### src/rtl/spi_slave_if.sv
// SPI target endpoint: oversampled SCK/NSS/MOSI, rx deserializer with valid pulse, one-entry tx holding register.
// Optional build macro SPI_SLAVE_LSB_FIRST_EN selects LSB-first shifting (default MSB-first).
module spi_slave_if #(
  parameter int DATA_WIDTH  = 8,
  parameter int SYNC_STAGES = 2
) (
  input  logic                  clk_i,
  input  logic                  rst_i,
  input  logic                  cpol_i,
  input  logic                  cpha_i,
  input  logic                  spi_sck_i,
  input  logic                  spi_nss_i,
  input  logic                  spi_mosi_i,
  output logic                  spi_miso_o,
  output logic                  spi_miso_en_o,
  input  logic [DATA_WIDTH-1:0] tx_data_i,
  input  logic                  tx_valid_i,
  output logic                  tx_ready_o,
  output logic [DATA_WIDTH-1:0] rx_data_o,
  output logic                  rx_valid_o,
  output logic                  busy_o,
  output logic                  udr_o,
  output logic                  abort_o,
  input  logic                  flag_clr_i
);

  localparam int CW = $clog2(DATA_WIDTH + 1);

  typedef enum logic {IDLE, ACTIVE} state_t;
  state_t state, state_next;

  logic [SYNC_STAGES-1:0] sck_sync, nss_sync, mosi_sync;
  logic                   sck_d, nss_d;
  logic                   sck_s, nss_s, mosi_s;
  logic                   sck_rise, sck_fall, nss_rise, nss_fall;
  logic                   lead_edge, trail_edge, sample_edge, shift_edge;

  logic [DATA_WIDTH-1:0]  shift_tx, shift_rx, hold_data;
  logic [DATA_WIDTH-1:0]  rx_next, tx_shifted;
  logic                   tx_bit, hold_full, load_pending;
  logic [CW-1:0]          bit_cnt;
  logic                   last_bit;

  logic enter, do_load, do_shift, do_sample, do_abort, capture;

  always_ff @(posedge clk_i or posedge rst_i) begin
    if (rst_i) begin
      sck_sync  <= '0;
      nss_sync  <= '1;
      mosi_sync <= '0;
      sck_d     <= 1'b0;
      nss_d     <= 1'b1;
    end else begin
      sck_sync  <= {sck_sync[SYNC_STAGES-2:0], spi_sck_i};
      nss_sync  <= {nss_sync[SYNC_STAGES-2:0], spi_nss_i};
      mosi_sync <= {mosi_sync[SYNC_STAGES-2:0], spi_mosi_i};
      sck_d     <= sck_sync[SYNC_STAGES-1];
      nss_d     <= nss_sync[SYNC_STAGES-1];
    end
  end

  assign sck_s    = sck_sync[SYNC_STAGES-1];
  assign nss_s    = nss_sync[SYNC_STAGES-1];
  assign mosi_s   = mosi_sync[SYNC_STAGES-1];
  assign sck_rise = sck_s & ~sck_d;
  assign sck_fall = ~sck_s & sck_d;
  assign nss_rise = nss_s & ~nss_d;
  assign nss_fall = ~nss_s & nss_d;

  assign lead_edge   = cpol_i ? sck_fall : sck_rise;
  assign trail_edge  = cpol_i ? sck_rise : sck_fall;
  assign sample_edge = cpha_i ? trail_edge : lead_edge;
  assign shift_edge  = cpha_i ? lead_edge : trail_edge;

`ifdef SPI_SLAVE_LSB_FIRST_EN
  assign rx_next    = {mosi_s, shift_rx[DATA_WIDTH-1:1]};
  assign tx_shifted = {1'b0, shift_tx[DATA_WIDTH-1:1]};
  assign tx_bit     = shift_tx[0];
`else
  assign rx_next    = {shift_rx[DATA_WIDTH-2:0], mosi_s};
  assign tx_shifted = {shift_tx[DATA_WIDTH-2:0], 1'b0};
  assign tx_bit     = shift_tx[DATA_WIDTH-1];
`endif

  assign last_bit = (bit_cnt == CW'(DATA_WIDTH - 1));

  // State register
  always_ff @(posedge clk_i or posedge rst_i) begin
    if (rst_i) state <= IDLE;
    else       state <= state_next;
  end

  // Next-state logic
  always_comb begin
    state_next = state;
    case (state)
      IDLE:    if (nss_fall) state_next = ACTIVE;
      ACTIVE:  if (nss_rise) state_next = IDLE;
      default: state_next = IDLE;
    endcase
  end

  // Output / strobe decode
  always_comb begin
    busy_o    = 1'b0;
    enter     = 1'b0;
    do_load   = 1'b0;
    do_shift  = 1'b0;
    do_sample = 1'b0;
    do_abort  = 1'b0;
    case (state)
      IDLE: begin
        enter   = nss_fall;
        do_load = nss_fall & ~cpha_i;
      end
      ACTIVE: begin
        busy_o    = 1'b1;
        do_load   = shift_edge & load_pending;
        do_shift  = shift_edge & ~load_pending;
        do_sample = sample_edge;
        do_abort  = nss_rise & (bit_cnt != '0);
      end
      default: ;
    endcase
  end

  assign spi_miso_en_o = busy_o;
  assign tx_ready_o    = ~hold_full;
  assign capture       = tx_valid_i & ~hold_full;

  always_ff @(posedge clk_i or posedge rst_i) begin
    if (rst_i) begin
      hold_data <= '0;
      hold_full <= 1'b0;
    end else begin
      if (capture) hold_data <= tx_data_i;
      hold_full <= capture | (hold_full & ~do_load);
    end
  end

  // A load replaces the shift on that edge; pending is re-armed at each word boundary.
  always_ff @(posedge clk_i or posedge rst_i) begin
    if (rst_i) begin
      shift_tx     <= '0;
      shift_rx     <= '0;
      bit_cnt      <= '0;
      load_pending <= 1'b0;
      rx_data_o    <= '0;
      rx_valid_o   <= 1'b0;
      spi_miso_o   <= 1'b0;
    end else begin
      rx_valid_o <= 1'b0;
      spi_miso_o <= busy_o & tx_bit;

      if (do_load)       shift_tx <= hold_full ? hold_data : '0;
      else if (do_shift) shift_tx <= tx_shifted;

      if (enter) begin
        bit_cnt      <= '0;
        load_pending <= cpha_i;
      end else if (busy_o && nss_rise) begin
        bit_cnt <= '0;
      end else begin
        if (do_load) load_pending <= 1'b0;
        if (do_sample) begin
          shift_rx <= rx_next;
          if (last_bit) begin
            rx_data_o    <= rx_next;
            rx_valid_o   <= 1'b1;
            bit_cnt      <= '0;
            load_pending <= 1'b1;
          end else begin
            bit_cnt <= bit_cnt + CW'(1);
          end
        end
      end
    end
  end

  always_ff @(posedge clk_i or posedge rst_i) begin
    if (rst_i) begin
      udr_o   <= 1'b0;
      abort_o <= 1'b0;
    end else begin
      if (do_load && !hold_full) udr_o <= 1'b1;
      else if (flag_clr_i)       udr_o <= 1'b0;
      if (do_abort)              abort_o <= 1'b1;
      else if (flag_clr_i)       abort_o <= 1'b0;
    end
  end

endmodule

### config.mk
export PLATFORM = asap7
export DESIGN_NAME = spi_slave_if
export DESIGN_NICKNAME = d
export VERILOG_FILES = /design/src/rtl/spi_slave_if.sv
export SDC_FILE = /design/constraint.sdc
export NUM_CORES = 1
export LEC_CHECK = 0
export BUFFER_PORTS_ARGS = -buffer_cell BUFx3_ASAP7_75t_R
export CAP_MARGIN = 5
export CORE_MARGIN = 1
export CORE_UTILIZATION = 37
export CORNER = TC
export CTS_CLUSTER_SIZE = 16
export DETAILED_ROUTE_END_ITERATION = 8
export HOLD_SLACK_MARGIN = 10.0
export PLACE_DENSITY = 0.61
export SETUP_SLACK_MARGIN = 20.0
export SYNTH_ARGS = -nofsm -noshare
export SYNTH_HDL_FRONTEND = slang
export SYNTH_SLANG_ARGS = --single-unit
### constraint.sdc
# times in ps, capacitances in fF
create_clock -name clk_i -period 387 [get_ports clk_i]
set_clock_uncertainty 20 [all_clocks]
set_input_delay 58.05 -clock clk_i [delete_from_list [all_inputs] [get_ports clk_i]]
set_output_delay 58.05 -clock clk_i [all_outputs]
set_load 2 [all_outputs]
### asap7_excerpts/config.mk
# Excerpt of asap7/config.mk
# A value set with ?= is a default, which the design's own settings replace.
export DONT_USE_CELLS          = *x1p*_ASAP7* *xp*_ASAP7*
export DONT_USE_CELLS          += SDF* ICG*
export IO_PLACER_H             ?= M4
export IO_PLACER_V             ?= M5
export PLACE_DENSITY ?= 0.60
export MIN_ROUTING_LAYER       ?= M2
export MIN_CLK_ROUTING_LAYER   ?= M4
export MAX_ROUTING_LAYER       ?= M7
### asap7_excerpts/tech.lef
# Excerpt of asap7/lef/asap7_tech_1x_201209.lef
LAYER M1
  TYPE ROUTING ;
  DIRECTION VERTICAL ;
  PITCH 0.036 ;
  WIDTH 0.018 ;
END M1
LAYER M2
  TYPE ROUTING ;
  DIRECTION HORIZONTAL ;
  WIDTH 0.018 ;
  PITCH 0.045 0.036 ;
END M2
LAYER M3
  TYPE ROUTING ;
  DIRECTION VERTICAL ;
  PITCH 0.036 ;
  WIDTH 0.018 ;
END M3
LAYER M4
  TYPE ROUTING ;
  DIRECTION HORIZONTAL ;
  PITCH 0.048 ;
  WIDTH 0.024 ;
END M4
LAYER M5
  TYPE ROUTING ;
  DIRECTION VERTICAL ;
  PITCH 0.048 ;
  WIDTH 0.024 ;
END M5
LAYER M6
  TYPE ROUTING ;
  DIRECTION HORIZONTAL ;
  PITCH 0.064 ;
  WIDTH 0.032 ;
END M6
LAYER M7
  TYPE ROUTING ;
  DIRECTION VERTICAL ;
  PITCH 0.064 ;
  WIDTH 0.032 ;
  TYPE ROUTING ;
  DIRECTION VERTICAL ;
END M7
# Excerpt of asap7/lef/asap7sc7p5t_28_R_1x_220121a.lef
SITE asap7sc7p5t
  CLASS CORE ;
  SIZE 0.054 BY 0.270 ;
END asap7sc7p5t
### asap7_excerpts/setRC.tcl
# Excerpt of asap7/setRC.tcl
# kohm/um and fF/um, for estimates until the routed wires are extracted.
set_layer_rc -layer M2 -resistance 4.62311E-02 -capacitance 1.84542E-01
set_layer_rc -layer M3 -resistance 3.63251E-02 -capacitance 1.53955E-01
set_layer_rc -layer M4 -resistance 2.03083E-02 -capacitance 1.89434E-01
set_layer_rc -layer M5 -resistance 1.93005E-02 -capacitance 1.71593E-01
set_layer_rc -layer M6 -resistance 1.18619E-02 -capacitance 1.76146E-01
set_layer_rc -layer M7 -resistance 1.25311E-02 -capacitance 1.47030E-01
set_wire_rc -signal -resistance 3.23151E-02 -capacitance 1.73323E-01
set_wire_rc -clock -resistance 5.13971E-02 -capacitance 1.44549E-01
### asap7_excerpts/cells.lib
/* Excerpt of the cell library that the flow read, with its values unchanged. It holds, for a
   selection of cell families, the type with the most total area after synthesis of the first run.
   Some cells of the worst setup path after synthesis of the first run are included. Some of that
   path's arcs have their delay table, with only the index points near the path's slews and loads.
   Of an arc's conditions, only those that set its delay on the path are kept. Further tables are
   examples, with their first few index points only. Units and nominal conditions, the same in each
   file, are given once. Other cells, attributes and tables are omitted. */
/* asap7/lib/NLDM/asap7sc7p5t_AO_RVT_TT_nldm_211120.lib.gz */
library (asap7sc7p5t_AO_RVT_TT_nldm_211120) {
  delay_model : table_lookup;
  capacitive_load_unit (1,ff);
  leakage_power_unit : "1pW";
  time_unit : "1ps";
  voltage_unit : "1V";
  nom_temperature : 25;
  nom_voltage : 0.7;
  operating_conditions (PVT_0P7V_25C) {
    process : 1;
    temperature : 25;
    voltage : 0.7;
  }
  lu_table_template (delay_template_7x7_x1) {
    variable_1 : input_net_transition;
    variable_2 : total_output_net_capacitance;
  }
  cell (AOI211x1_ASAP7_75t_R) {
    area : 0.17496;
    pin (Y) {
      direction : output;
      function : "(!A1 * !B * !C) + (!A2 * !B * !C)";
      timing () {
        related_pin : "A2";
        timing_sense : negative_unate;
        timing_type : combinational;
        cell_rise (delay_template_7x7_x1) {
          index_1 ("20, 40, 80");
          index_2 ("2.88, 5.76, 11.52");
          values ( \
            "29.3555, 46.1201, 79.4515", \
            "33.2664, 50.1145, 83.4904", \
            "39.1324, 57.5489, 91.172" \
          );
        }
      }
    }
    pin (A1) {
      direction : input;
      capacitance : 0.821352;
      rise_capacitance : 0.813361;
      fall_capacitance : 0.821352;
    }
    pin (A2) {
      direction : input;
      capacitance : 0.905058;
      rise_capacitance : 0.889274;
      fall_capacitance : 0.905058;
    }
    pin (B) {
      direction : input;
      capacitance : 0.880672;
      rise_capacitance : 0.866963;
      fall_capacitance : 0.880672;
    }
    pin (C) {
      direction : input;
      capacitance : 0.96419;
      rise_capacitance : 0.96419;
      fall_capacitance : 0.96351;
    }
  }
  cell (AOI21x1_ASAP7_75t_R) {
    area : 0.11664;
    leakage_power () {
      value : 126.959;
    }
    pin (Y) {
      direction : output;
      function : "(!A1 * !B) + (!A2 * !B)";
    }
    pin (A1) {
      direction : input;
      capacitance : 1.11252;
      rise_capacitance : 1.09883;
      fall_capacitance : 1.11252;
    }
    pin (A2) {
      direction : input;
      capacitance : 0.963289;
      rise_capacitance : 0.963289;
      fall_capacitance : 0.962465;
    }
    pin (B) {
      direction : input;
      capacitance : 1.13437;
      rise_capacitance : 1.13437;
      fall_capacitance : 1.1324;
    }
  }
}
/* asap7/lib/NLDM/asap7sc7p5t_INVBUF_RVT_TT_nldm_220122.lib.gz */
library (asap7sc7p5t_INVBUF_RVT_TT_nldm_211120) {
  lu_table_template (delay_template_7x7_x1) {
    variable_1 : input_net_transition;
    variable_2 : total_output_net_capacitance;
  }
  cell (INVx1_ASAP7_75t_R) {
    area : 0.04374;
    leakage_power () {
      value : 51.1588;
    }
    pin (Y) {
      direction : output;
      function : "!A";
    }
    pin (A) {
      direction : input;
      capacitance : 0.619928;
      rise_capacitance : 0.619928;
      fall_capacitance : 0.619647;
    }
  }
  cell (INVx5_ASAP7_75t_R) {
    area : 0.10206;
    pin (Y) {
      direction : output;
      function : "!A";
      timing () {
        related_pin : "A";
        timing_sense : negative_unate;
        timing_type : combinational;
        cell_rise (delay_template_7x7_x1) {
          index_1 ("20, 40, 80");
          index_2 ("2.88, 5.76");
          values ( \
            "10.396, 13.6322", \
            "13.8627, 18.4145", \
            "18.6264, 24.9926" \
          );
        }
      }
    }
    pin (A) {
      direction : input;
      capacitance : 2.90749;
      rise_capacitance : 2.90695;
      fall_capacitance : 2.90749;
    }
  }
}
/* asap7/lib/NLDM/asap7sc7p5t_SEQ_RVT_TT_nldm_220123.lib */
library (asap7sc7p5t_SEQ_RVT_TT_nldm_220123) {
  power_lut_template (passive_power_template_7x1) {
    variable_1 : input_transition_time;
  }
  cell (DFFASRHQNx1_ASAP7_75t_R) {
    area : 0.37908;
    leakage_power () {
      value : 288.555;
    }
    pin (QN) {
      direction : output;
      function : "IQN";
    }
    pin (CLK) {
      direction : input;
      capacitance : 0.462899;
      rise_capacitance : 0.462899;
      fall_capacitance : 0.461096;
      internal_power () {
        when : "(!D * !RESETN * !SETN * !QN)";
        rise_power (passive_power_template_7x1) {
          index_1 ("5, 10, 20");
          values ( \
            "0.267014, 0.264108, 0.259228" \
          );
        }
      }
    }
    pin (D) {
      direction : input;
      capacitance : 0.561679;
      rise_capacitance : 0.561679;
      fall_capacitance : 0.558755;
    }
    pin (RESETN) {
      direction : input;
      capacitance : 0.73979;
      rise_capacitance : 0.73979;
      fall_capacitance : 0.737324;
    }
    pin (SETN) {
      direction : input;
      capacitance : 1.07945;
      rise_capacitance : 1.07724;
      fall_capacitance : 1.07945;
    }
    ff (IQN,IQNN) {
      clear : "!SETN";
      clocked_on : "CLK";
      next_state : "!D";
      preset : "!RESETN";
    }
  }
}
/* asap7/lib/NLDM/asap7sc7p5t_SIMPLE_RVT_TT_nldm_211120.lib.gz */
library (asap7sc7p5t_SIMPLE_RVT_TT_nldm_211120) {
  lu_table_template (delay_template_7x7_x1) {
    variable_1 : input_net_transition;
    variable_2 : total_output_net_capacitance;
  }
  cell (AND3x1_ASAP7_75t_R) {
    area : 0.08748;
    leakage_power () {
      value : 100.76;
    }
    pin (Y) {
      direction : output;
      function : "(A * B * C)";
    }
    pin (A) {
      direction : input;
      capacitance : 0.589755;
      rise_capacitance : 0.589102;
      fall_capacitance : 0.589755;
    }
    pin (B) {
      direction : input;
      capacitance : 0.553015;
      rise_capacitance : 0.553015;
      fall_capacitance : 0.541101;
    }
    pin (C) {
      direction : input;
      capacitance : 0.55229;
      rise_capacitance : 0.55229;
      fall_capacitance : 0.539277;
    }
  }
  cell (NAND2x1_ASAP7_75t_R) {
    area : 0.08748;
    leakage_power () {
      value : 91.2355;
    }
    pin (Y) {
      direction : output;
      function : "(!A) + (!B)";
    }
    pin (A) {
      direction : input;
      capacitance : 0.990183;
      rise_capacitance : 0.990183;
      fall_capacitance : 0.953971;
    }
    pin (B) {
      direction : input;
      capacitance : 0.990331;
      rise_capacitance : 0.988843;
      fall_capacitance : 0.990331;
    }
  }
  cell (NAND2x2_ASAP7_75t_R) {
    area : 0.1458;
    pin (Y) {
      direction : output;
      function : "(!A) + (!B)";
      timing () {
        related_pin : "A";
        timing_sense : negative_unate;
        timing_type : combinational;
        cell_fall (delay_template_7x7_x1) {
          index_1 ("80, 160, 320");
          index_2 ("5.76, 11.52");
          values ( \
            "27.0578, 38.0637", \
            "34.2498, 48.8534", \
            "41.7867, 62.012" \
          );
        }
      }
    }
    pin (A) {
      direction : input;
      capacitance : 1.92205;
      rise_capacitance : 1.92205;
      fall_capacitance : 1.84754;
    }
    pin (B) {
      direction : input;
      capacitance : 2.03952;
      rise_capacitance : 2.03814;
      fall_capacitance : 2.03952;
    }
  }
  cell (OR3x1_ASAP7_75t_R) {
    area : 0.08748;
    pin (Y) {
      direction : output;
      function : "(A) + (B) + (C)";
      timing () {
        related_pin : "A";
        timing_sense : positive_unate;
        timing_type : combinational;
        cell_rise (delay_template_7x7_x1) {
          index_1 ("5, 10, 20");
          index_2 ("0.72, 1.44, 2.88");
          values ( \
            "13.3047, 16.365, 22.1807", \
            "14.9804, 18.0349, 23.8598", \
            "17.8554, 20.9173, 26.7486" \
          );
        }
      }
    }
    pin (A) {
      direction : input;
      capacitance : 0.591509;
      rise_capacitance : 0.591509;
      fall_capacitance : 0.589412;
    }
    pin (B) {
      direction : input;
      capacitance : 0.553062;
      rise_capacitance : 0.541743;
      fall_capacitance : 0.553062;
    }
    pin (C) {
      direction : input;
      capacitance : 0.553348;
      rise_capacitance : 0.540973;
      fall_capacitance : 0.553348;
    }
  }
  cell (XOR2x1_ASAP7_75t_R) {
    area : 0.17496;
    pin (Y) {
      direction : output;
      function : "(A * !B) + (!A * B)";
      timing () {
        related_pin : "A";
        timing_sense : positive_unate;
        timing_type : combinational;
        when : "!B";
        cell_fall (delay_template_7x7_x1) {
          index_1 ("5, 10, 20");
          index_2 ("1.44, 2.88");
          values ( \
            "24.7863, 28.1198", \
            "26.0569, 29.4054", \
            "28.6239, 31.9587" \
          );
        }
      }
    }
    pin (A) {
      direction : input;
      capacitance : 1.519;
      rise_capacitance : 1.519;
      fall_capacitance : 1.50278;
    }
    pin (B) {
      direction : input;
      capacitance : 1.52258;
      rise_capacitance : 1.52258;
      fall_capacitance : 1.4808;
    }
  }
}
After elaboration in Yosys (flattened, before gate mapping)
Cells that the tools add are included.
{"block": "word_totals", "reg_bits": 50, "input_bits": 17}
{"block": "classes", "add_sub_neg": 1, "n_eq_ne": 2, "mux": 32, "bitwise": 23, "reduce_logical": 10}
{"op": "$mux 8", "n": 3}
{"op": "$mux 1", "n": 23}
{"op": "$mux 4", "n": 4}
{"op": "$and 1x1->1", "n": 11}
{"op": "$not 1->1", "n": 11}
{"op": "$reduce_bool 2->1", "n": 3}
{"op": "$add 4x1->4 const B", "n": 1}
{"op": "$eq 4x3->1 const B", "n": 1}
{"op": "$pmux 1 s2", "n": 2}
{"op": "$reduce_and 4->1", "n": 1}
{"op": "$reduce_bool 4->1", "n": 1}
{"op": "$reduce_and 3->1", "n": 1}
{"op": "$reduce_bool 3->1", "n": 1}
{"op": "$logic_and 1x1->1", "n": 2}
{"op": "$ne 2x2->1 const B", "n": 1}
{"op": "$logic_not 1->1", "n": 1}
{"op": "$or 1x1->1", "n": 1}

Logic depth before layout (Yosys ltp)
Gate-level depths: netlist of the first run.
{"block": "depth", "ltp_word": 11, "mapped_depth": 8, "mapped_depth_nobuf": 6}

Least setup slack after synthesis of the first run
Ideal clock, no wire load.
{"block": "synth_timing", "path_kind": "input port to flip-flop", "startpoint": "input cpha_i", "endpoint": "register load_pending", "setup_time_ps": 18.8, "t_arrival_ps": 254.1, "required_ps": 348.2, "setup_slack_ps": 94.1, "cell_stages": 6, "n_path_buf": 0, "path_cell_list": "XOR2x1 OR4x2 AOI211x1 NAND2x2 INVx5 OR3x1"}
{"block": "synth_via", "elab_chain_len": 8, "elab_cells_between_ends": 12, "cone_classes": "mux: 9; bitwise: 3"}
{"element": "start, declared", "line": "10", "rtl": "input logic cpha_i,"}
{"element": "$mux 1 or $not 1->1 (tied branches)", "line": "73, 114"}
{"element": "$and 1x1->1, on equally long branches", "line": "118, 114"}
{"element": "$pmux 1 s2", "line": "111", "rtl": "case (state)"}
{"element": "$mux 1", "line": "164", "rtl": "if (do_load) load_pending <= 1'b0;"}
{"element": "$mux 1", "line": "167", "rtl": "if (last_bit) begin"}
{"element": "$mux 1", "line": "165", "rtl": "if (do_sample) begin"}
{"element": "$mux 1", "line": "161", "rtl": "end else if (busy_o && nss_rise) begin"}
{"element": "$mux 1 (*)", "line": "158", "rtl": "if (enter) begin"}
{"element": "end signal, assigned", "line": "160", "rtl": "load_pending <= cpha_i;"}
{"element": "end, declared", "line": "40", "rtl": "logic tx_bit, hold_full, load_pending;"}
Mark *: on every way between the ends. The rest lies on a longest branch, timed or not. The select of a mux whose other input is x is not followed.
A chain may end at the register's enable or synchronous reset.

Worst setup path in the final report of the first run
{"block": "layout_timing", "startpoint": "register state", "endpoint": "register load_pending"}
{"block": "layout_via", "elab_chain_len": 7, "elab_cells_between_ends": 12, "cone_classes": "eq/ne: 1; mux: 9; bitwise: 1; reduce/logical: 1"}
{"element": "start, declared", "line": "30", "rtl": "state_t state, state_next;"}
{"element": "start signal, assigned", "line": "90", "rtl": "else state <= state_next;"}
{"element": "$not 1->1"}
{"element": "$pmux 1 s2", "line": "111"}
{"element": "$mux 1", "line": "164"}
{"element": "$mux 1", "line": "167"}
{"element": "$mux 1", "line": "165"}
{"element": "$mux 1", "line": "161"}
{"element": "$mux 1", "line": "158"}
Several ways; a longest one is shown, not always the timed one. The select of a mux whose other input is x is not followed.

Cells and area after synthesis of the first run, for the excerpt's cell types
{"cell_type": "DFFASRHQNx1", "n": 50, "total_area_um2": 18.954}
{"cell_type": "AOI21x1", "n": 22, "total_area_um2": 2.566}
{"cell_type": "AND3x1", "n": 17, "total_area_um2": 1.487}
{"cell_type": "INVx1", "n": 28, "total_area_um2": 1.225}
{"cell_type": "NAND2x1", "n": 12, "total_area_um2": 1.050}
{"cell_type": "OR3x1", "n": 3, "total_area_um2": 0.262}
{"cell_type": "AOI211x1", "n": 1, "total_area_um2": 0.175}
{"cell_type": "XOR2x1", "n": 1, "total_area_um2": 0.175}
{"cell_type": "NAND2x2", "n": 1, "total_area_um2": 0.146}
{"cell_type": "INVx5", "n": 1, "total_area_um2": 0.102}
{"cell_type": "types not in the excerpt (21)", "n": 71, "total_area_um2": 7.028}
{"cell_type": "total", "n": 207, "total_area_um2": 33.170}

Worst setup path after synthesis of the first run, arc by arc
Ideal clock, no wire load.
{"block": "synth_launch", "path_kind": "input port to flip-flop", "input_arrival_ps": 58.0}
{"cell_type": "XOR2x1", "pins": "A->Y", "edge_in_out": "fall->fall", "in_slew_ps": 0.0, "output_load_fF": 1.67, "arc_delay_ps": 24.1, "out_arrival_ps": 82.1}
{"cell_type": "OR4x2", "pins": "D->Y", "edge_in_out": "fall->fall", "in_slew_ps": 15.4, "output_load_fF": 3.00, "arc_delay_ps": 52.5, "out_arrival_ps": 134.6}
{"cell_type": "AOI211x1", "pins": "A2->Y", "edge_in_out": "fall->rise", "in_slew_ps": 23.1, "output_load_fF": 6.97, "arc_delay_ps": 53.7, "out_arrival_ps": 188.3}
{"cell_type": "NAND2x2", "pins": "A->Y", "edge_in_out": "rise->fall", "in_slew_ps": 98.0, "output_load_fF": 10.61, "arc_delay_ps": 38.6, "out_arrival_ps": 227.0}
{"cell_type": "INVx5", "pins": "A->Y", "edge_in_out": "fall->rise", "in_slew_ps": 48.2, "output_load_fF": 1.15, "arc_delay_ps": 11.9, "out_arrival_ps": 238.8}
{"cell_type": "OR3x1", "pins": "A->Y", "edge_in_out": "rise->rise", "in_slew_ps": 13.4, "output_load_fF": 0.56, "arc_delay_ps": 15.3, "out_arrival_ps": 254.1}
{"block": "synth_capture", "t_arrival_ps": 254.1, "required_ps": 348.2, "setup_slack_ps": 94.1}

==> results.txt, run 1 <==
* Proportion of synthesized chip area in sequential cells: 57.1%
- Hold Crit Endpoint: abort_o$_DFFE_PP0P_
* Pwr/cell area: 10300 nW/um^2
* Status: finished clean
- Final-report hold violation count: 0
* Slowest CP cell: DFFASRHQNx1_ASAP7_75t_R
- Final Slew Violations: 0
- TritonCTS created 5 clock buffers.
* Crit path buffers/inverters: 2
- For the pin with the worst max-slew slack, the measured transition is 160 ps.
* Post-route DRC: 0
* Clock tree from TritonCTS: built
- Final critical path time including I/O delays and setup: 301 ps
- Wire per inst: 1.41 microns
- Last weighted congestion value of the routability-driven placer: 0.522
- Total Nets Final: 334
- GR Overflow Total: 0
* All-layer global routing usage: 5.21%
- For this design the static power due to leakage is 30.3 nW.
- STA classifies the critical path startpoint as a flop.
* Sum of negative setup slack: 0 ps
- The core region is 86.3 sq um.
* Setup violation total in the final timing report: 0
- Beginning of the worst hold path: flag_clr_i
- Via-per-instance ratio: 5.57
- 32 I/O pins were placed.
- For this block, the initial DRC count from the detailed router was 67.
* Kind of capture point of the worst setup path: flop
- Once placement finished, the instance area stood at 39.7 sq um.
- FMAX: 3320 MHz
- The worst register-to-register path has a depth of 6.
- Die X-Extent: 11.5 microns
- Clk slew on worst S/H paths: 45 ps
- By area the synthesized netlist is led by DFFASRHQNx1_ASAP7_75t_R, AOI21x1_ASAP7_75t_R, AND3x1_ASAP7_75t_R.
* Critical Path Fanout Max: 9
- Effective utilization at floorplan: 38.5%
- The first global-routing pass estimated 908 microns of wire.
- Predominant post-synthesis flop cell: DFFASRHQNx1_ASAP7_75t_R
- Drt first pass iters: 4
* Family of cells with the greatest summed delay on the critical path: simple AND/OR/NAND/NOR gates
- Clock latency on the worst-skew pair, taken at its later pin, is 57 ps.
* Netlist cell types: 31
- In this run the remaining antenna-violating nets after routing total 0.
- Detailed placement ended at an HPWL of 398 microns.
* Number of standard-cell rows in the floorplan: 34
- Mapped cell area: 33.2 sq um
- Final Cycle Share: 77.8%
- Averaged over all synthesized cells, the footprint is 0.160 sq um.
* Post-synthesis sequential element count: 50
- Number of cells on the worst hold path: 4
- RSZ-0062 raised after global routing: false
- Classification of the worst setup path: flop to flop
- Max-Cap Viols: 0
- For this run, the number of Yosys warnings is 1.
- Syn-to-layout area delta: 28.3%
* Critical path arrival: 336 ps
- Post-route standard cell area excluding fillers: 42.6 sq um
- Longest individual stage delay on the worst path: 73 ps
- Library cell with the largest summed area after synthesis: DFFASRHQNx1_ASAP7_75t_R
* Worst-case vdd ir drop: 2580 uV
- The final layout contains routed wiring with a total length of 545 microns.
- The worst register-to-register path begins at state$_DFF_PP0_.
* Leading cell types in the layout, fill and taps excluded: DFFASRHQNx1_ASAP7_75t_R, TIEHIx1_ASAP7_75t_R, BUFx3_ASAP7_75t_R
- Number of vias after detailed routing: 2150
* Clock sink count: 50
- Vias in the first global route: 2029
- Entering global routing, the biggest net connects 36 pins.
- Required time at the endpoint of the critical path: 423 ps
* H-tree level count: 2
- Max-Slew Margin vs Limit: 49.9%
- The signal on the critical path passes through BUFx3 > OR3x1 > AND3x1 > NAND2x2 > INVx5 > OR3x1.
- Reg-to-Reg End: load_pending$_DFFE_PP0P_
- Async SR Flop Fraction: 100%
- The setup check on the worst reg-to-reg path leaves a slack of 86 ps.
- Root cell of the clock tree: BUFx2_ASAP7_75t_R
* Gate count of the mapped netlist: 207
* Y dimension of the die: 11.5 microns
* Core occupancy in the finished layout: 49.3%
* Ant. Diodes: 0
- Cell repeated most along the worst path: OR3x1_ASAP7_75t_R
* Class of the tightest hold or removal check: primary input to flop
* Die area: 132 sq um
* Proportion of layout cells with a drive suffix above 1: 35.5%
- The synthesized design devotes to its leading area cell type 57.1% of total area.
- Largest buffer count on any clock path: 2
- In this run the tool buffered the top-level ports with 31 buffer cells.
flip-flops by register name, indices dropped and copies added, names as in the netlist, 2 cells and up:
register / count
shift_tx: 8
rx_data_o: 8
nss_sync: 2
mosi_sync: 2
shift_rx: 7
sck_sync: 2
bit_cnt: 4
hold_data: 8
cells in the mapped netlist, types with 2 or more instances:
cell / count
DFFASRHQNx1_ASAP7_75t_R: 50
INVx1_ASAP7_75t_R: 28
AOI21x1_ASAP7_75t_R: 22
AND3x1_ASAP7_75t_R: 17
NAND2x1_ASAP7_75t_R: 12
AND2x2_ASAP7_75t_R: 10
AO21x1_ASAP7_75t_R: 8
OA211x2_ASAP7_75t_R: 8
OA21x2_ASAP7_75t_R: 8
OR2x2_ASAP7_75t_R: 8
BUFx2_ASAP7_75t_R: 7
OAI21x1_ASAP7_75t_R: 3
OR3x1_ASAP7_75t_R: 3
OR4x1_ASAP7_75t_R: 3
INVx2_ASAP7_75t_R: 2
OAI22x1_ASAP7_75t_R: 2
OR4x2_ASAP7_75t_R: 2
cell families (layout without fill, tap and decap cells):
family	count (synthesis)	after routing	share of synthesized area (%)
flip-flops	50	50	57.1
AO/OA/AOI/OAI	54	54	18.3
XOR/XNOR	3	3	1.54
other	1	50	0.132
adder cells (fa/ha/maj)	1	1	0.396
AND/OR/NAND/NOR	59	59	16.3
buffers and inverters	39	101	6.15
routing by layer:
metal  part of all wire (%)  routed length, microns  vias to the layer above  track usage [%]
M7                        0                       0                        -                0
M6                        0                       0                        0                0
M5                      2.8                      15                        0             1.59
M4                      7.3                      40                       19             2.13
M3                       45                     247                       87             9.46
M2                       44                     241                     1196             12.6
M1                        -                       -                      848                -
metrics by stage:
step | hold WS, ps | cells | power (W) | setup slack [ps]
floorplan | 26.6 | 256 | 0.000336 | 94.1
CTS | 11.5 | 386 | 0.000439 | 85.9
global placement | 27.0 | 350 | 0.000356 | 92.9
global route | 11.0 | 386 | 0.000452 | 77.3
detailed placement | 27.8 | 350 | 0.000356 | 91.2
finish | 12.7 | 386 | 0.000437 | 86.1
layout make-up:
cell class	count	area [sq um]
fillers	440	43.7
flip-flops and latches	50	19.0
multi-input cells	117	12.1
repair buffers	62	5.02
tie cells	50	2.19
well taps	68	1.98
inverters	31	1.46
clock buffers	7	0.744
clock inverters	1	0.0875
worst reg2reg max path, stage by stage (launching register included):
cell,delay (ps)
DFFASRHQNx1_ASAP7_75t_R,73
BUFx3_ASAP7_75t_R,30
OR3x1_ASAP7_75t_R,43
AND3x1_ASAP7_75t_R,47
NAND2x2_ASAP7_75t_R,47
INVx5_ASAP7_75t_R,12
OR3x1_ASAP7_75t_R,27
power breakdown:
| group | internal, W | leakage (nW) | switching [W] |
|---|---|---|---|
| registers | 0.000194 | 9.22 | 0.0000394 |
| clock network | 0.0000340 | 0.989 | 0.0000482 |
| logic | 0.0000696 | 20.1 | 0.0000515 |
| total | 0.000298 | 30.3 | 0.000139 |
worst max-delay path by stage:
stage,slack (ps),end,depth (start not counted),startpoint
final,86,load_pending$_DFFE_PP0P_,6,state$_DFF_PP0_
after global routing,77,load_pending$_DFFE_PP0P_,6,state$_DFF_PP0_
after CTS,86,load_pending$_DFFE_PP0P_,6,state$_DFF_PP0_
after detailed placement,91,load_pending$_DFFE_PP0P_,6,state$_DFF_PP0_
after global placement,93,rx_data_o[6]$_DFFE_PP0P_,7,cpha_i
after floorplan,94,load_pending$_DFFE_PP0P_,6,cpha_i
repair_timing:
action	CTS	global route
hold buffers	28	0
hold endpoints to repair	24	0
setup buffers	0	0
resized for setup	0	0
Power figures use the tool's default switching activity.
==> run 2: changes to the inputs <==
clock period = 300 ps   (was 387 ps; I/O delays follow)
==> run 2 against run 1 <==
Net effect: combinational power grew 36%; fmax increased by 7.2%; global-route usage increased by 0.34 points; worst hold slack lost 0.51 ps; critical path depth down 1; register-to-register slack got worse by 67 ps; via count up 2.9%; wire length is 2.2% higher; sequential power up 29%; critical path type unchanged.
==> results.txt, run 2 (synthesized netlist as in run 1, its figures left out) <==
* Critical Path Source: state$_DFF_PP0_
* Syn-to-layout area delta: 32.6%
- FMAX: 3560 MHz
- Max-Cap Viols: 0
* Family of cells with the greatest summed delay on the critical path: simple AND/OR/NAND/NOR gates
- After layout, the worst path uses 93.6% of the clock period.
- Slew @ Worst Pin: 103 ps
* M3 layer wire length in the routed design: 255 microns
- Leaving out fill and tap cells, the most frequent cells in the layout are DFFASRHQNx1_ASAP7_75t_R, TIEHIx1_ASAP7_75t_R, BUFx2_ASAP7_75t_R.
- The largest single stage delay on the critical path is 90 ps.
* Effective utilization at floorplan: 38.5%
* Setup violation total in the final timing report: 0
* Flop pwr share: 54.3%
* Slowest CP cell: DFFASRHQNx1_ASAP7_75t_R
- Start of the worst register-to-register path: state$_DFF_PP0_
- The critical path runs through a total of 5 cells.
- Switching power as a share of total power: 32.2%
* Kind of capture point of the worst setup path: flop
- Number of vias after detailed routing: 2213
- The congestion estimate from routability-driven global placement came to 0.506.
* Pleak: 32.3 nW
- Core occupancy in the finished layout: 51.0%
- In the final layout, the share of cells above drive strength 1 is 39.6%.
- TritonCTS built the clock tree.
- The worst setup path is launched from a flop.
* Registers with the most flip-flops: hold_data (8), rx_data_o (8), shift_tx (8)
* Ordered cell list for the critical path: OR4x2 > AOI211x1 > NAND2x2 > INVx5 > OR3x1
* Class of the tightest hold or removal check: primary input to asynchronous set/reset pin
- The floorplan step set the die height to 11.5 microns.
- Together, buffers and inverters on the worst path number 1.
- After detailed routing, the average wire length per cell comes to 1.38 microns.
- End point of the critical path: load_pending$_DFFE_PP0P_
- Final-report hold violation count: 0
* Sum of negative setup slack: 0 ps
- H-tree level count: 2
- For the worst setup path, the data arrival time is 301 ps.
* Max-Slew Margin vs Limit: 67.9%
* Final Routed Wirelength: 557 microns
* Status: finished clean
- Vias in the first global route: 2108
- The wire-length estimate of the detail-placed layout is 405 microns.
* Final critical path time including I/O delays and setup: 281 ps
- Ant. Diodes: 0
- Global-route wire length before repair: 970 microns
- After detailed routing, the M4 layer carries 35 microns of wire.
- Internal Dissipation: 0.000376 W
- Of the total power, the clock network draws 16.2%.
- RSZ-0062 raised after global routing: true
- GR Overflow Total: 0
* Reg-to-Reg End: load_pending$_DFFE_PP0P_
- Summing all non-filler instances in the final layout gives an area of 44.0 sq um.
- Setup slack on the worst reg-to-reg path comes out at 19 ps.
- Total Nets Final: 353
* Instance area at placement: 40.2 sq um
* Classification of the worst setup path: flop to flop
* Net load switching power: 0.000179 W
- Clock sink count: 50
- For this design the ratio of total power to cell area is 12600 nW/um^2.
* Pin count of the biggest net entering global routing: 30
- 32 I/O pins were placed.
- After the first detailed-routing iteration, the DRC count stood at 65.
- Drt first pass iters: 3
* Area of the core region: 86.3 sq um
* All-layer global routing usage: 5.55%
- Part of the total power dissipated in combinational logic: 29.5%
* Post-route DRC: 0
- The floorplan has 34 rows.
- Critical Path Fanout Max: 9
- For the worst setup path, the data required time is 321 ps.
- M2 Routed Length: 251 microns
- Using the TritonRoute via totals, the vias-per-cell ratio works out to 5.48.
- Worst-case vdd ir drop: 2870 uV
* Die area: 132 sq um
- Detail Route Antenna Nets: 0
* Die X-Extent: 11.5 microns
- Clk slew on worst S/H paths: 43 ps
- For the worst-skew pair, the clock arrives at the later sink with an insertion delay of 57 ps.
- IO buf count: 31
- The number of slew-limit violations in the final report came to 0.
* R2r worst-path depth: 5
- Largest buffer count on any clock path: 2
- Root cell of the clock tree: BUFx2_ASAP7_75t_R
- Number of clock buffers inserted by TritonCTS: 5
run 2: cell types whose count changed in the layout (fill, tap and decap cells not counted), sizes merged:
cell	previous run	this run
BUF	69	87
run 2: metal layers:
metal | GRT usage (%) | share of wire [%] | vias to the layer above
M3 | 9.99 | 46 | 87
M7 | 0 | 0 | -
M2 | 13.9 | 45 | 1223
M5 | 1.68 | 2.5 | 0
M6 | 0 | 0 | 0
M1 | - | - | 886
M4 | 1.80 | 6.3 | 17
run 2: tightest hold or removal path, delay by kind of cell:
kind	cells	cell delay (ps)
buffers and inverters	4	85
run 2: final cells by class:
type,instances,area [sq um]
multi-input cells,117,12.2
flip-flops and latches,50,19.0
tie cells,50,2.19
fillers,467,42.3
clock inverters,1,0.0729
well taps,68,1.98
repair buffers,81,6.63
clock buffers,6,0.539
inverters,31,1.46
run 2: power by group through the flow:
stage	registers, W	clock network (W)	logic, W
after floorplan	0.000294	0	0.000139
after global placement	0.000309	0	0.000152
after detailed placement	0.000308	0	0.000154
after CTS	0.000301	0.0000917	0.000163
after global routing	0.000305	0.0000974	0.000173
final	0.000301	0.0000896	0.000164
run 2: metrics by stage:
| stage | power, W | instances | worst slack (ps) | hold slack [ps] |
|---|---|---|---|---|
| CTS | 0.000556 | 396 | 17.9 | 11.5 |
| global route | 0.000576 | 404 | 11.4 | 11.0 |
| floorplan | 0.000433 | 256 | 12.2 | 14.6 |
| detailed placement | 0.000463 | 354 | 17.7 | 27.0 |
| finish | 0.000554 | 404 | 19.2 | 12.2 |
| global placement | 0.000461 | 354 | 17.1 | 26.9 |
run 2: how the worst min path moves through the flow:
stage | cells past startpoint | end | slack [ps]
after floorplan | 0 | mosi_sync[0]$_DFF_PP0_ | 15
after global placement | 1 | mosi_sync[1]$_DFF_PP0_ | 27
after detailed placement | 1 | mosi_sync[1]$_DFF_PP0_ | 27
after CTS | 4 | hold_data[1]$_DFFE_PP0P_ | 12
after global routing | 4 | hold_data[2]$_DFFE_PP0P_ | 11
final | 4 | mosi_sync[0]$_DFF_PP0_ | 12
run 2: timing repair:
action | CTS | global route
setup buffers | 1 | 3
gates cloned | 0 | 0
pin swaps | 0 | 1
resized for setup | 2 | 0
hold buffers | 34 | 5
setup endpoints to repair | 25 | 25
hold endpoints to repair | 35 | 5
==> run 3: changes to the inputs <==
RECOVER_POWER = 50   (was unset)
==> run 3 against run 2 <==
Net effect: clock power barely moved; worst hold slack gained 1.9 ps; wire length fell by 0.18%; fmax shrank 0.66%; combinational power is essentially flat; cell area decreased by 0.36%; critical path type unchanged; largest power group unchanged.
==> results.txt, run 3 (synthesized netlist as in run 1, its figures left out) <==
- The repair_antennas step left the layout with diodes totalling 0.
* Number of standard-cell rows in the floorplan: 34
* All-layer global routing usage: 5.55%
- Post-route standard cell area excluding fillers: 43.8 sq um
* Kind of capture point of the worst setup path: flop
- Buffers inserted during clock tree synthesis total 5.
- The routed design uses 254 microns of M3 wire.
- Sum of negative setup slack: 0 ps
- For this block, the via count after detailed routing is 2204.
- Pin count of the biggest net entering global routing: 30
- Classification of the worst setup path: flop to flop
- Clock-pin slew was measured on the worst setup and hold paths at 44 ps.
* Die X-Extent: 11.5 microns
- Total Nets Final: 353
* Drt first-iter violations: 65
* Filler cell count: 469
* Clock tree from TritonCTS: built
* Required time at the endpoint of the critical path: 321 ps
- The floorplan step defined a die boundary enclosing 132 sq um.
- Critical path arrival: 303 ps
- The congestion estimate from routability-driven global placement came to 0.506.
* Critical Path Fanout Max: 9
- VDD sags by at most 2870 uV.
* Count of placed standard cells including taps: 354
- Final Instance Count excl. Fillers: 404
- M2 capacity usage during global routing: 13.9%
- For this design, the sink count on the clock tree is 50.
* Final Slew Violations: 0
- Area of the core region: 86.3 sq um
* Family of cells with the greatest summed delay on the critical path: simple AND/OR/NAND/NOR gates
- Across all setup checks in the final design, the least slack found is 17.3 ps.
- The worst setup path is launched from a flop.
* Root cell of the clock tree: BUFx2_ASAP7_75t_R
* Detail Route M4 WL: 36 microns
- For this run, global-route usage on M3 was measured as 9.99%.
- The critical path goes through INVx1 > OR4x2 > AOI211x1 > NAND2x2 > INVx5 > OR3x1.
* H-tree level count: 2
- In the final routing, the length of wire on M2 measures 250 microns.
- Max-Cap Viols: 0
- The area growth from synthesis to layout is 32.1%.
- Placement-stage worst setup slack: 17.7 ps
- IO Count: 32
- The post-route netlist has 39.0% of its cells at a drive strength greater than 1.
- IO buf count: 31
- Pwr/cell area: 12600 nW/um^2
- The number of buffers and inverters on the critical path is 2.
- Post-DP HPWL: 405 microns
* Pleak: 32.0 nW
* Post-route DRC: 0
* RSZ-0062 raised after global routing: true
- After layout, the worst path uses 94.2% of the clock period.
- Once detail routing completed, the nets flagged for antenna violations numbered 0.
- The slowest stage of the critical path belongs to the cell DFFASRHQNx1_ASAP7_75t_R.
- For this configuration, the core starts out at a cell density of 38.5%.
* Via-per-instance ratio: 5.46
- Summed over all layers, the routed wires come to 556 microns.
- Longest individual stage delay on the worst path: 74 ps
* Global-route wire length before repair: 970 microns
- The top cell types in the final layout, fill and taps aside, are DFFASRHQNx1_ASAP7_75t_R, TIEHIx1_ASAP7_75t_R, BUFx2_ASAP7_75t_R.
* Global Route M4 Usage: 1.80%
* Insertion delay to the later sink of the worst-skew pair: 57 ps
- Drt first pass iters: 3
* Status: finished clean
* Instance area at placement: 40.2 sq um
- Class of the tightest hold or removal check: primary input to flop
* Wire per inst: 1.38 microns
- The layer flagged by global routing as most heavily used is M2.
- Derived from the worst setup path, the maximum achievable clock frequency is 3540 MHz.
- In this run the vertical extent of the chip is 11.5 microns.
- The largest registers in the layout are hold_data (8), rx_data_o (8), shift_tx (8).
* Max-Slew Margin vs Limit: 40.3%
- Once layout is complete, the utilization of the core stands at 50.8%.
- Slew @ Worst Pin: 191 ps
- The via count of the first global-routing pass is 2108.
- The final number of hold-violating endpoints is 0.
- After global routing the overflow that remains totals 0.
* Final critical path time including I/O delays and setup: 283 ps
- The longest clock path from root to sink contains 2 buffers.
- Setup violations remaining at the end of the flow were counted as 0.
[run 3: repair_timing]
item,4_1_cts,5_1_grt
endpoints found under the setup margin,25,25
setup buffers,1,3
hold buffers,34,5
gates resized for setup,2,0
hold endpoints to repair,35,5
pin swaps,0,1
[run 3: area by class of cell]
cell class                 instances  area [sq um]  area share, %
sequential                        50          19.0           43.2
clock buffer                       6         0.539           1.23
clock inverter                     1        0.0729          0.166
timing repair buffer              81          6.50           14.8
multi-input combinational        117          12.2           27.7
inverter                          31          1.43           3.26
tie                               50          2.19           4.99
tap                               68          1.98           4.52
[run 3: path summary, 6_finish.rpt]
| kind | from | to | slack, ps | cells past startpoint |
|---|---|---|---|---|
| max | sck_sync[1]$_DFF_PP0_ | load_pending$_DFFE_PP0P_ | 17 | 6 |
| min | tx_data_i[2] | hold_data[2]$_DFFE_PP0P_ | 14 | 4 |
| max reg2reg | sck_sync[1]$_DFF_PP0_ | load_pending$_DFFE_PP0P_ | 17 | 6 |
| min reg2reg | sck_sync[0]$_DFF_PP0_ | sck_sync[1]$_DFF_PP0_ | 25 | 1 |
| max in group asynchronous | rst_i | shift_tx[7]$_DFFE_PP0P_ | 82 | 5 |
| min in group asynchronous | rst_i | mosi_sync[0]$_DFF_PP0_ | 40 | 4 |
[run 3: report_power, final]
group	switching, W	total (W)	internal (W)
registers	0.0000504	0.000301	0.000251
logic	0.0000680	0.000163	0.0000947
clock network	0.0000599	0.0000896	0.0000297
[run 3: stage by stage]
stage	hold WS (ps)	total power, W
3_3_place_gp	26.9	0.000461
4_1_cts	11.5	0.000556
3_5_place_dp	27.0	0.000463
6_report	14.1	0.000554
2_1_floorplan	14.6	0.000433
5_1_grt	11.0	0.000575
[run 3: worst register-to-register path, stage by stage, from the launching register on]
cell                     delay (ps)
DFFASRHQNx1_ASAP7_75t_R          74
INVx1_ASAP7_75t_R                24
OR4x2_ASAP7_75t_R                55
AOI211x1_ASAP7_75t_R             31
NAND2x2_ASAP7_75t_R              32
INVx5_ASAP7_75t_R                15
OR3x1_ASAP7_75t_R                17
[run 3: routing by layer]
layer  share of wire [%]  vias up
M4                   6.5       17
M6                     0        0
M5                   2.5        0
M2                    45     1214
M1                     -      886
M7                     0        -
M3                    46       87
